===== src/rtl/alu_mul_seq_pkg.sv =====
// Shared ALU definitions for the multiply sequencer: control-bit weights,
// the two control words the sequencer issues, and its state encoding.
package alu_mul_seq_pkg;

  // ALU control word bit weights, packed as {ex,nx,ey,ny,f,no}
  localparam logic [5:0] ALU_EX = 6'd32;
  localparam logic [5:0] ALU_NX = 6'd16;
  localparam logic [5:0] ALU_EY = 6'd8;
  localparam logic [5:0] ALU_NY = 6'd4;
  localparam logic [5:0] ALU_F  = 6'd2;
  localparam logic [5:0] ALU_NO = 6'd1;

  // Builds a control word from individual flags so the named words below
  // read the same way the ALU documentation lists them.
  function automatic logic [5:0] alu_ctrl(input logic ex, input logic nx,
                                          input logic ey, input logic ny,
                                          input logic f,  input logic no);
    logic [5:0] w;
    w = 6'd0;
    if (ex) w = w | ALU_EX;
    if (nx) w = w | ALU_NX;
    if (ey) w = w | ALU_EY;
    if (ny) w = w | ALU_NY;
    if (f)  w = w | ALU_F;
    if (no) w = w | ALU_NO;
    return w;
  endfunction

  // x + y  (6'b101010)
  localparam logic [5:0] ALU_ADD   = alu_ctrl(1'b1, 1'b0, 1'b1, 1'b0, 1'b1, 1'b0);
  // x + 0  (6'b100010)
  localparam logic [5:0] ALU_PASSX = alu_ctrl(1'b1, 1'b0, 1'b0, 1'b0, 1'b1, 1'b0);

  typedef enum logic [1:0] {
    ST_IDLE = 2'd0,
    ST_STEP = 2'd1,
    ST_DONE = 2'd2
  } state_t;

endpackage


===== src/rtl/alu_mul_seq.sv =====
// Shift-and-add 16x16 multiply sequencer driving an external combinational
// ALU. Returns the low 16 bits of a*b with a start/busy/done handshake.
// Optional feature: define MUL_EARLY_EXIT_EN to stop stepping as soon as the
// remaining multiplier bits are all zero (b=0 goes straight to DONE).
module alu_mul_seq
  import alu_mul_seq_pkg::*;
#(
  parameter int ITERS = 16
) (
  input  logic        clk,
  input  logic        reset,
  input  logic        start,
  input  logic [15:0] a,
  input  logic [15:0] b,
  output logic        busy,
  output logic        done,
  output logic [15:0] result,
  output logic [15:0] alu_x,
  output logic [15:0] alu_y,
  output logic [5:0]  alu_c,
  input  logic [15:0] alu_out
);

  localparam int CNT_W = $clog2(ITERS + 1);

  state_t           state_reg,  state_next;
  logic [15:0]      acc_reg,    acc_next;
  logic [15:0]      mcand_reg,  mcand_next;
  logic [15:0]      mplier_reg, mplier_next;
  logic [15:0]      result_reg, result_next;
  logic [CNT_W-1:0] count_reg,  count_next;
  logic             last_step;

  // Decide whether the current STEP cycle is the final shift-add step
  always_comb begin
    last_step = (count_reg == CNT_W'(ITERS - 1));
`ifdef MUL_EARLY_EXIT_EN
    // Nothing left to add once the shifted multiplier is empty
    if ((mplier_reg >> 1) == 16'd0) last_step = 1'b1;
`endif
  end

  // Next-state and datapath update for IDLE/STEP/DONE
  always_comb begin
    state_next  = state_reg;
    acc_next    = acc_reg;
    mcand_next  = mcand_reg;
    mplier_next = mplier_reg;
    count_next  = count_reg;
    result_next = result_reg;
    case (state_reg)
      ST_IDLE: begin
        if (start) begin
          acc_next    = 16'd0;
          mcand_next  = a;
          mplier_next = b;
          count_next  = '0;
          state_next  = ST_STEP;
`ifdef MUL_EARLY_EXIT_EN
          if (b == 16'd0) begin
            state_next  = ST_DONE;
            result_next = 16'd0;
          end
`endif
        end
      end
      ST_STEP: begin
        // The ALU either adds the shifted multiplicand or passes acc through
        acc_next    = alu_out;
        mcand_next  = mcand_reg << 1;
        mplier_next = mplier_reg >> 1;
        count_next  = count_reg + CNT_W'(1);
        if (last_step) begin
          state_next = ST_DONE;
          // Load result on the way into DONE so it is valid alongside done
          result_next = alu_out;
        end
      end
      ST_DONE: begin
        state_next = ST_IDLE;
      end
      default: begin
        state_next = ST_IDLE;
      end
    endcase
  end

  // State and datapath registers with synchronous reset
  always_ff @(posedge clk) begin
    if (reset) begin
      state_reg  <= ST_IDLE;
      acc_reg    <= 16'd0;
      mcand_reg  <= 16'd0;
      mplier_reg <= 16'd0;
      count_reg  <= '0;
      result_reg <= 16'd0;
    end else begin
      state_reg  <= state_next;
      acc_reg    <= acc_next;
      mcand_reg  <= mcand_next;
      mplier_reg <= mplier_next;
      count_reg  <= count_next;
      result_reg <= result_next;
    end
  end

  // Handshake and ALU bus outputs decoded from the current state
  always_comb begin
    busy   = (state_reg != ST_IDLE);
    done   = (state_reg == ST_DONE);
    result = result_reg;
    alu_x  = acc_reg;
    alu_y  = 16'd0;
    alu_c  = ALU_PASSX;
    if (state_reg == ST_STEP) begin
      alu_y = mcand_reg;
      if (mplier_reg[0]) alu_c = ALU_ADD;
    end
  end

endmodule


===== config.mk =====
export PLATFORM = ihp-sg13g2
export DESIGN_NAME = alu_mul_seq
export DESIGN_NICKNAME = d
export VERILOG_FILES = /design/src/rtl/alu_mul_seq_pkg.sv /design/src/rtl/alu_mul_seq.sv
export SDC_FILE = /design/constraint.sdc
export NUM_CORES = 1
export LEC_CHECK = 0
export CORE_MARGIN = 22
export CORE_UTILIZATION = 29
export CTS_CLUSTER_DIAMETER = 50
export DETAILED_ROUTE_END_ITERATION = 10
export DONT_BUFFER_PORTS = 1
export SKIP_CTS_REPAIR_TIMING = 1
export SLEW_MARGIN = 20
export SYNTH_ARGS = -nofsm -noshare
export SYNTH_HDL_FRONTEND = slang
export SYNTH_SLANG_ARGS = --single-unit

===== constraint.sdc =====
create_clock -name clk -period 1.8 [get_ports clk]
set_input_delay 0.18 -clock clk [delete_from_list [all_inputs] [get_ports clk]]
set_output_delay 0.18 -clock clk [all_outputs]
set_load 0.02 [all_outputs]

==> summary.md, run 1 <==
| Metric | Value |
|---|---|
| Run status | `complete, but fails checks` |
| Failing checks | `negative hold slack, max-fanout violations` |
| Violation count after the first detailed-routing iteration | `97` |
| Data required time of the critical path | `1.62 ns` |
| Sequential fraction of the synthesis area | `56.1%` |
| Wire length per cell after detailed routing | `28.1 µm` |
| Sequential share of power | `51.5%` |
| Area fraction in compound gates after synthesis | `6.58%` |
| Largest net degree at the start of global routing | `70` |
| Total of warnings raised by yosys | `1` |
| Aggregate global-route resource usage | `4.93%` |
| Final Critical Period | `1.61 ns` |
| Clock Root Buffer | `sg13g2_buf_8` |
| Source of the worst hold timing path | `reset` |
| Area share of the largest cell type after synthesis | `56.1%` |
| Max-capacitance violation count | `0` |
| Pins over their slew limit | `0` |
| Maximum vdd ir drop | `3110 µV` |
| Total net switching power | `0.000731 W` |
| Pins over their fanout limit | `2` |
| Seq cells post-synth | `71` |
| DIE AREA | `36200 µm²` |
| Wire length on Metal3 | `5950 µm` |
| Post-synthesis xor/xnor area fraction | `0%` |
| Number of search-and-repair iterations in the first detailed-routing pass | `4` |
| Avg Vias per Cell | `5.47` |
| Dpl cells | `434` |
| RSZ-0062 raised after global routing | `false` |
| Clock network power share | `43.1%` |
| Pwr Density | `573 nW/µm²` |
| Hold WS | `-0.0397 ns` |
| Cells taking the most area after synthesis | `sg13g2_dfrbpq_1, sg13g2_nor2_1, sg13g2_mux2_1` |
| Antenna diode count | `0` |
| Overall overflow remaining after global route | `0` |
| Finished Core Util | `36.7%` |
| Upper clock frequency limit | `0.622 GHz` |
| Final number of hold-violating endpoints | `34` |
| Register clock-pin slew on the reported worst setup and hold paths | `0.03 ns` |
| Horizontal extent of the die | `190 µm` |
| Fraction of synthesized area in multiplexers | `7.03%` |
| Fin nets | `517` |
| Clock tree skew after final layout | `0.00959 ns` |
| First-pass GRT wire length | `19400 µm` |
| Tap Count | `0` |
| Crit path kind | `reg -> out` |
| Total routed wirelength | `13300 µm` |
| Summed negative setup slack over all endpoints | `0 ns` |
| Largest area contributor in the synthesized netlist | `sg13g2_dfrbpq_1` |
| GPL Wtd Cong | `0.565` |
| Initial core utilization | `29.6%` |
| Number of placed I/O pins | `107` |
| Initial antenna violation count | `0` |
| Endpoints failing setup | `0` |
| Finished Layout Cells | `473` |
| Die outline height | `190 µm` |
| Logic gate share of total power | `5.4%` |
| Bufs on Longest Clock Path | `2` |
| Synth Area per Inst | `16.9 µm²` |
| Relative slew slack | `73.2%` |
| Reg-to-reg critical path endpoint | `result[2]` |
| Number of cells traversed by the worst register-to-register path | `7` |
| Final period util | `89.3%` |
| Pin slew with the least headroom to its limit | `0.671 ns` |
| Area growth, synth to finish | `24.1%` |
| Number of distinct standard cells referenced by the synthesized netlist | `22` |
| Share of synthesized cell area in and, or, nand and nor gates | `25.6%` |
| Internal power | `0.00367 W` |
| Start of the worst register-to-register path | `state_reg[1]` |
| Register-to-register setup slack | `0.25 ns` |
| Routed Metal4 length | `176 µm` |
| IO buf count | `0` |
| Number of remaining DRC errors | `0` |
| Worst Path Arrival | `1.43 ns` |
| Endpoint of the worst hold path | `result[14]` |
| CP Launch Type | `register` |
| H-tree Lvls | `4` |
| Count of clock tree sinks | `71` |
| Gate count after technology mapping | `367` |
| Routed length on Metal2 | `7150 µm` |
| TritonCTS Buffers | `17` |
| Clk Latency, worst-skew pair | `0.29 ns` |
| Core Region | `21000 µm²` |
| TritonCTS clock tree | `built` |
| Number of global-route vias before repair | `2726` |
| Number of placement rows | `38` |
| Setup crit end kind | `primary output` |
| Switching part of the total | `16.6%` |
| ANT nets after route | `0` |
| Number of stages on the worst hold path | `1` |
| Max Fanout on Critical Path | `8` |
| Kind of path behind the tightest hold check | `in -> reg` |
| Mapped Area | `6200 µm²` |
| Leak pwr | `868 nW` |
| Via count | `2588` |
| Detailed placement HPWL | `10100 µm` |
| Largest family of logic cells by synthesized area | `simple AND/OR/NAND/NOR gates` |
| Fraction of final layout cells sized beyond drive strength 1 | `4.44%` |
[metal layers]
layer	vias up	share of wire [%]	GRT usage (%)
Metal5	-	0	0
Metal4	2	1.3	0
Metal3	21	45	8.10
Metal2	1158	54	12.0
Metal1	1407	-	-
[cells in the final DEF, fill, tap and decap left out]
master,Yosys,layout
sg13g2_a21oi_1,19,19
sg13g2_a22oi_1,20,20
sg13g2_and2_1,23,23
sg13g2_buf_1,26,24
sg13g2_buf_16,0,16
sg13g2_buf_2,7,2
sg13g2_buf_8,0,1
sg13g2_dfrbpq_1,71,71
sg13g2_dlygate4sd3_1,0,13
sg13g2_inv_1,4,13
sg13g2_mux2_1,24,24
sg13g2_nand2_1,21,21
sg13g2_nand2b_1,17,17
sg13g2_nand3_1,2,2
sg13g2_nand4_1,1,1
sg13g2_nor2_1,75,75
sg13g2_nor2b_1,9,8
sg13g2_nor2b_2,0,1
sg13g2_nor3_1,38,38
sg13g2_nor4_1,1,1
sg13g2_nor4_2,1,1
sg13g2_o21ai_1,2,2
sg13g2_or2_1,3,3
sg13g2_or3_1,1,1
sg13g2_tiehi,1,73
sg13g2_tielo,1,3
[synth_stat cells]
library cell and instances:
sg13g2_nor2_1 75, sg13g2_dfrbpq_1 71, sg13g2_nor3_1 38, sg13g2_buf_1 26, sg13g2_mux2_1 24, sg13g2_and2_1 23
sg13g2_nand2_1 21, sg13g2_a22oi_1 20, sg13g2_a21oi_1 19, sg13g2_nand2b_1 17, sg13g2_nor2b_1 9, sg13g2_buf_2 7
sg13g2_inv_1 4, sg13g2_or2_1 3, sg13g2_nand3_1 2, sg13g2_o21ai_1 2, sg13g2_nand4_1 1, sg13g2_nor4_1 1
sg13g2_nor4_2 1, sg13g2_or3_1 1, sg13g2_tiehi 1, sg13g2_tielo 1
[power groups by stage]
stage,clock network (W),registers (W),logic [W]
after floorplan,0,0.00227,0.000191
after global placement,0,0.00228,0.000208
after detailed placement,0,0.00229,0.000213
after CTS,0.00195,0.00227,0.000214
after global routing,0.00201,0.00227,0.000269
final,0.00190,0.00227,0.000238
[critical path, stage by stage (launching register included)]
cell and delay [ns]:
sg13g2_dfrbpq_1 0.23, sg13g2_nor2b_2 0.20, sg13g2_buf_1 0.18, sg13g2_buf_1 0.18, sg13g2_buf_1 0.17, sg13g2_and2_1 0.18
[cell families after synthesis]
family,count (synthesis)
mux,24
flops,71
buf+inv,37
other cells,2
compound gates,41
simple gates,192
[metrics by stage]
stage	hold WS, ns	cell area [µm²]	power, W	setup slack [ns]
3_3_place_gp	0.270	6680	0.00249	0.452
5_1_grt	0.00120	7690	0.00455	0.0902
3_5_place_dp	0.269	6680	0.00250	0.407
2_1_floorplan	0.273	6740	0.00246	0.755
4_1_cts	-0.0506	7470	0.00443	0.0866
6_report	-0.0397	7690	0.00440	0.193
[how the worst max path moves through the flow]
stage	end	from	slack, ns
global route	alu_y[8]	state_reg[0]	0.09
CTS	alu_y[13]	state_reg[0]	0.09
floorplan	alu_y[15]	state_reg[0]	0.75
detailed placement	alu_y[13]	state_reg[0]	0.41
global placement	mplier_reg[14]	state_reg[0]	0.45
finish	alu_y[6]	state_reg[0]	0.19
[cell type report]
cell class / instances / area [µm²]
multi-input cells: 257 / 2430
inverters: 4 / 21.8
clock buffers: 17 / 749
repair buffers: 39 / 405
fillers: 1342 / 13300
tie cells: 76 / 552
clock inverters: 9 / 49.0
flip-flops and latches: 71 / 3480
Power figures use the tool's default switching activity.
==> run 2: changes to the inputs <==
--- a/config.mk
+++ b/config.mk
@@ -6,10 +6,11 @@
 export NUM_CORES = 1
 export LEC_CHECK = 0
 export CORE_MARGIN = 22
-export CORE_UTILIZATION = 29
+export CORE_UTILIZATION = 30
 export CTS_CLUSTER_DIAMETER = 50
 export DETAILED_ROUTE_END_ITERATION = 10
 export DONT_BUFFER_PORTS = 1
+export RECOVER_POWER = 50
 export SKIP_CTS_REPAIR_TIMING = 1
 export SLEW_MARGIN = 20
 export SYNTH_ARGS = -nofsm -noshare
==> run 2 against run 1 <==
The run ends with max-fanout violations unresolved. First-iteration DRC count rose by 45%. Power is 0.66% higher. Hold slack better by 0.052 ns. Global-route usage is 0.37 points higher. Utilization up 2.2 points. Via count grew 2.2%. Count of clock-buffer cells in the layout stayed put. Clock power is essentially flat. Sequential power is essentially flat. Flip-flop and latch count stayed put. Setup slack gained 0.0019 ns. Critical endpoint is now alu_y[14]. Largest cell class unchanged.
==> summary.md, run 2 (synthesis results as in run 1) <==
| Metric | Value |
|---|---|
| Run status | `complete, but fails checks` |
| Failing checks | `max-fanout violations` |
| Number of global-route vias before repair | `2761 (+1.3%)` |
| Wire length on Metal3 | `6870 µm (+16%)` |
| Final Critical Period | `1.60 ns (-0.00192 ns)` |
| Aggregate global-route resource usage | `5.30% (+0.37 points)` |
| First-pass GRT wire length | `20200 µm (+4.0%)` |
| Overall overflow remaining after global route | `0 (unchanged)` |
| Critical-path cell list | `nor2b_1 -> buf_1 -> buf_1 -> buf_1 -> and2_1` |
| Leak pwr | `805 nW (-7.2%)` |
| Power Total | `0.00443 W (+0.66%)` |
| Worst Path Arrival | `1.42 ns (about the same)` |
| H-tree Lvls | `4 (unchanged)` |
| RSZ-0062 raised after global routing | `false` |
| Most common cell after layout, fill and taps aside | `sg13g2_nor2_1` |
| Delay contributed by the slowest stage of the critical path | `0.23 ns (about the same)` |
| Routed Metal4 length | `66 µm (-63%)` |
| Die outline height | `188 µm (-1.3%)` |
| Pwr Density | `568 nW/µm² (-0.91%)` |
| Upper clock frequency limit | `0.623 GHz (+0.12%)` |
| Via count | `2645 (+2.2%)` |
| Relative slew slack | `75.5% (+2.3 points)` |
| Maximum vdd ir drop | `4390 µV (+41%)` |
| Data required time of the critical path | `1.62 ns (about the same)` |
| Summed negative setup slack over all endpoints | `0 ns (unchanged)` |
| Register-to-register setup slack | `0.26 ns (about the same)` |
| CP Launch Type | `register` |
| Pin slew with the least headroom to its limit | `0.614 ns (-0.0577 ns)` |
| Max-capacitance violation count | `0 (unchanged)` |
| Bufs on Longest Clock Path | `2 (unchanged)` |
| TritonCTS Buffers | `17 (unchanged)` |
| Detailed placement HPWL | `10600 µm (+5.1%)` |
| Largest net degree at the start of global routing | `70 (unchanged)` |
| Count of clock tree sinks | `71 (unchanged)` |
| Initial core utilization | `30.9% (+1.3 points)` |
| Clk Latency, worst-skew pair | `0.30 ns (about the same)` |
| Area growth, synth to finish | `26.0%` |
| Total routed wirelength | `14000 µm (+5.7%)` |
| Slowest cell on crit path | `sg13g2_dfrbpq_1` |
| Max Fanout on Critical Path | `8 (unchanged)` |
| Endpoints failing setup | `0 (unchanged)` |
| Core Region | `20100 µm² (-4.2%)` |
| Fraction of final layout cells sized beyond drive strength 1 | `3.93% (-0.51 points)` |
| Violation count after the first detailed-routing iteration | `141 (+45%)` |
| Crit path kind | `reg -> out` |
| Most numerous cell on the critical path | `sg13g2_buf_1` |
| GPL Wtd Cong | `0.563 (-0.30%)` |
| Fin nets | `527 (+1.9%)` |
| Number of placed I/O pins | `107 (unchanged)` |
| Clock tree skew after final layout | `0.0111 ns (+0.00148 ns)` |
| Pins over their fanout limit | `4 (+2)` |
| Pins over their slew limit | `0 (unchanged)` |
| Tap Count | `0 (unchanged)` |
| TritonCTS clock tree | `built` |
| Routed length on Metal2 | `7100 µm (-0.70%)` |
| DIE AREA | `35200 µm² (-2.6%)` |
| ANT nets after route | `0 (unchanged)` |
| Number of search-and-repair iterations in the first detailed-routing pass | `4 (unchanged)` |
| Final period util | `89.1% (-0.11 points)` |
| Clock Root Buffer | `sg13g2_buf_8` |
| IO buf count | `0 (unchanged)` |
| Antenna diode count | `0 (unchanged)` |
| Kind of path behind the tightest hold check | `in -> reg` |
| Initial antenna violation count | `0 (unchanged)` |
| Number of remaining DRC errors | `0 (unchanged)` |
| Fill cell total of the finished layout | `1267 (-5.6%)` |
| Avg Vias per Cell | `5.48 (about the same)` |
| Final number of hold-violating endpoints | `0 (-100%)` |
| Setup crit end kind | `primary output` |
| Horizontal extent of the die | `188 µm (-1.3%)` |
| Number of placement rows | `37 (-2.6%)` |
| Wire length per cell after detailed routing | `29.1 µm (+3.6%)` |
| Leading cell types in the layout, fill and taps excluded | `sg13g2_nor2_1, sg13g2_tiehi, sg13g2_dfrbpq_1` |
| Register clock-pin slew on the reported worst setup and hold paths | `0.03 ns (about the same)` |
-- run 2: cell count changes in the layout (fill, tap and decap cells not counted), sizes merged --
cell,change
buf,+4
dlygate4sd3,+6
-- run 2: per-layer routing --
| metal | part of all wire, % | vias up | global-route usage [%] |
|---|---|---|---|
| Metal2 | 51 | 1208 | 12.2 |
| Metal4 | 0.47 | 0 | 0 |
| Metal3 | 49 | 13 | 9.30 |
| Metal5 | 0 | - | 0 |
| Metal1 | - | 1424 | - |
-- run 2: stage by stage --
stage / cells / setup WS, ns / utilization (%) / area [µm²] / hold WS (ns)
final: 483 / 0.195 / 38.9 / 7810 / 0.0125
after global routing: 483 / 0.00486 / 38.9 / 7810 / 0.00424
after CTS: 464 / 0.161 / 37.4 / 7500 / -0.0376
after detailed placement: 438 / 0.295 / 33.4 / 6700 / 0.278
after global placement: 438 / 0.366 / 33.4 / 6700 / 0.273
after floorplan: 441 / 0.755 / - / 6740 / 0.273
-- run 2: worst max-delay path, delay by kind of cell, from the launching register on --
family | cells | cell delay [ns]
DFF | 1 | 0.23
and+or+nand+nor | 2 | 0.40
buffers and inverters | 3 | 0.51
-- run 2: report_power, final --
part | internal [W] | total [W] | switching [W]
registers | 0.00223 | 0.00227 | 0.0000401
clock network | 0.00134 | 0.00191 | 0.000561
logic | 0.000112 | 0.000261 | 0.000148
total | 0.00368 | 0.00443 | 0.000750
-- run 2: area by class of cell --
type,instances,area [µm²],area share (%)
clock buffers,17,749,9.59
clock inverters,9,49.0,0.627
inverters,4,21.8,0.279
multi-input cells,257,2430,31.1
flip-flops and latches,71,3480,44.5
tie cells,76,552,7.06
repair buffers,49,530,6.78
-- run 2: worst paths after layout --
check,end,cells past startpoint,startpoint
min,mplier_reg[15],2,start
max reg2reg,result[3],6,state_reg[0]
max,alu_y[14],5,state_reg[0]
min reg2reg,mcand_reg[1],2,mcand_reg[1]
==> run 3: changes to the inputs <==
--- a/config.mk
+++ b/config.mk
@@ -6,10 +6,11 @@
 export NUM_CORES = 1
 export LEC_CHECK = 0
 export CORE_MARGIN = 22
-export CORE_UTILIZATION = 30
+export CORE_UTILIZATION = 65
 export CTS_CLUSTER_DIAMETER = 50
 export DETAILED_ROUTE_END_ITERATION = 10
 export DONT_BUFFER_PORTS = 1
+export PLACE_DENSITY = 0.85
 export RECOVER_POWER = 50
 export SKIP_CTS_REPAIR_TIMING = 1
 export SLEW_MARGIN = 20
==> run 3 against run 2 <==
The run still ends with max-fanout violations unresolved. Via count increased by 7.0%. Fmax shrank 7.3%. Sequential share of layout area up 1.8 points. Hold slack better by 0.020 ns. Utilization up 43 points. Largest power group unchanged.
==> summary.md, run 3 (synthesis results as in run 1) <==
| Metric | Value |
|---|---|
| Fraction of final layout cells sized beyond drive strength 1 | `3.93% (-0.0081 points)` |
| Final worst-path setup slack | `0.0686 ns (-0.127 ns)` |
| Final number of hold-violating endpoints | `0 (unchanged)` |
| First-pass GRT wire length | `18300 µm (-9.5%)` |
| Via count | `2831 (+7.0%)` |
| Failing checks | `max-fanout violations` |
| Final Critical Period | `1.73 ns (+0.127 ns)` |
| Data required time of the critical path | `2.02 ns (+0.40 ns)` |
| Pins over their fanout limit | `2 (-2)` |
| Clock tree skew after final layout | `0.00666 ns (-0.00441 ns)` |
| Relative slew slack | `85.6% (+10 points)` |
| Fill cell total of the finished layout | `348 (-73%)` |
| Register clock-pin slew on the reported worst setup and hold paths | `0.03 ns (about the same)` |
| CP Launch Type | `register` |
| Most common cell after layout, fill and taps aside | `sg13g2_nor2_1` |
| Max Fanout on Critical Path | `8 (unchanged)` |
| Core Region | `9210 µm² (-54%)` |
| Final period util | `96.2% (+7.0 points)` |
| Number of placed I/O pins | `107 (unchanged)` |
| Bufs on Longest Clock Path | `2 (unchanged)` |
| Maximum vdd ir drop | `4480 µV (+2.1%)` |
| Overall overflow remaining after global route | `0 (unchanged)` |
| Avg Vias per Cell | `5.85 (+6.8%)` |
| Pin slew with the least headroom to its limit | `0.362 ns (-0.252 ns)` |
| Count of clock tree sinks | `71 (unchanged)` |
| Area growth, synth to finish | `21.1%` |
| Pins over their slew limit | `0 (unchanged)` |
| Pwr Density | `486 nW/µm² (-14%)` |
| Cell Area, Placed | `6690 µm² (-0.14%)` |
| Total routed wirelength | `13200 µm (-6.2%)` |
| Dpl cells | `437 (-0.23%)` |
| Wire length per cell after detailed routing | `27.2 µm (-6.3%)` |
| Upper clock frequency limit | `0.578 GHz (-7.3%)` |
| Antenna diode count | `0 (unchanged)` |
| Leading cell types in the layout, fill and taps excluded | `sg13g2_nor2_1, sg13g2_tiehi, sg13g2_dfrbpq_1` |
| IO buf count | `0 (unchanged)` |
| TritonCTS clock tree | `built` |
| Summed negative setup slack over all endpoints | `0 ns (unchanged)` |
| Initial antenna violation count | `0 (unchanged)` |
| Crit path kind | `reg -> reg` |
| Number of remaining DRC errors | `0 (unchanged)` |
| Number of search-and-repair iterations in the first detailed-routing pass | `4 (unchanged)` |
| Max-capacitance violation count | `0 (unchanged)` |
| Setup crit end kind | `register` |
| Post-placement setup slack | `0.446 ns (+0.151 ns)` |
| Fin nets | `528 (+0.19%)` |
| H-tree Lvls | `4 (unchanged)` |
| GPL Wtd Cong | `0.532 (-5.6%)` |
| Die outline height | `142 µm (-25%)` |
| Violation count after the first detailed-routing iteration | `192 (+36%)` |
| Finished Layout Cells | `484 (+0.21%)` |
| Initial core utilization | `67.3% (+36 points)` |
| DIE AREA | `20100 µm² (-43%)` |
| Finished layout cell area | `7510 µm² (-3.9%)` |
| Worst Path Arrival | `1.95 ns (+0.53 ns)` |
| Clk Latency, worst-skew pair | `0.33 ns (+0.03 ns)` |
| TritonCTS Buffers | `17 (unchanged)` |
| Aggregate global-route resource usage | `8.38% (+3.1 points)` |
| Endpoints failing setup | `0 (unchanged)` |
| Number of placement rows | `25 (-32%)` |
| Detailed placement HPWL | `9490 µm (-10%)` |
| Number of global-route vias before repair | `2604 (-5.7%)` |
| Run status | `complete, but fails checks` |
| Kind of path behind the tightest hold check | `in -> reg` |
| Horizontal extent of the die | `142 µm (-25%)` |
| Clock Root Buffer | `sg13g2_buf_4` |
| Leak pwr | `155 nW (-81%)` |
| Largest net degree at the start of global routing | `70 (unchanged)` |
| ANT nets after route | `0 (unchanged)` |
| Tap Count | `0 (unchanged)` |
## run 3: metrics by stage
stage	total power, W	hold WS [ns]	util, %
after floorplan	0.00246	0.273	-
after detailed placement	0.00250	0.270	72.7
final	0.00365	0.0323	81.5
after global routing	0.00375	0.0150	81.5
after global placement	0.00249	0.267	72.7
after CTS	0.00360	-0.0834	77.5
## run 3: area by class of cell
cell class                 instances  area (µm²)  share of cell area (%)
multi-input combinational        257        2430                    32.4
tie                               76         552                    7.35
timing repair buffer              50         582                    7.76
clock inverter                     9        49.0                   0.653
sequential                        71        3480                    46.3
clock buffer                      17         392                    5.22
inverter                           4        21.8                   0.290
## run 3: report_power, final
part / switching, W / internal, W
Clock: 0.000430 / 0.000684
Sequential: 0.0000396 / 0.00222
Combinational: 0.000152 / 0.000116
Total: 0.000621 / 0.00302
## run 3: final timing paths
kind | slack [ns] | to | cells past startpoint | start
worst max-delay path | 0.07 | result[0] | 6 | state_reg[0]
worst min-delay path | 0.03 | result[3] | 2 | reset
worst max register to register | 0.07 | result[0] | 6 | state_reg[0]
worst min register to register | 0.31 | mplier_reg[3] | 2 | mplier_reg[3]
## run 3: critical path, stage by stage, from the launching register on
cell	delay, ns
sg13g2_dfrbpq_1	0.23
sg13g2_nand2b_1	0.21
sg13g2_nor4_2	0.37
sg13g2_buf_1	0.23
sg13g2_nand2b_1	0.10
sg13g2_a21oi_1	0.07
sg13g2_dlygate4sd3_1	0.39
## run 3: per-layer routing
| layer | global-route usage (%) | wire, µm | up-vias |
|---|---|---|---|
| Metal3 | 12.1 | 5280 | 88 |
| Metal4 | 0 | 447 | 2 |
| Metal2 | 22.8 | 7430 | 1312 |
| Metal1 | - | - | 1429 |
| Metal5 | 0 | 17 | - |
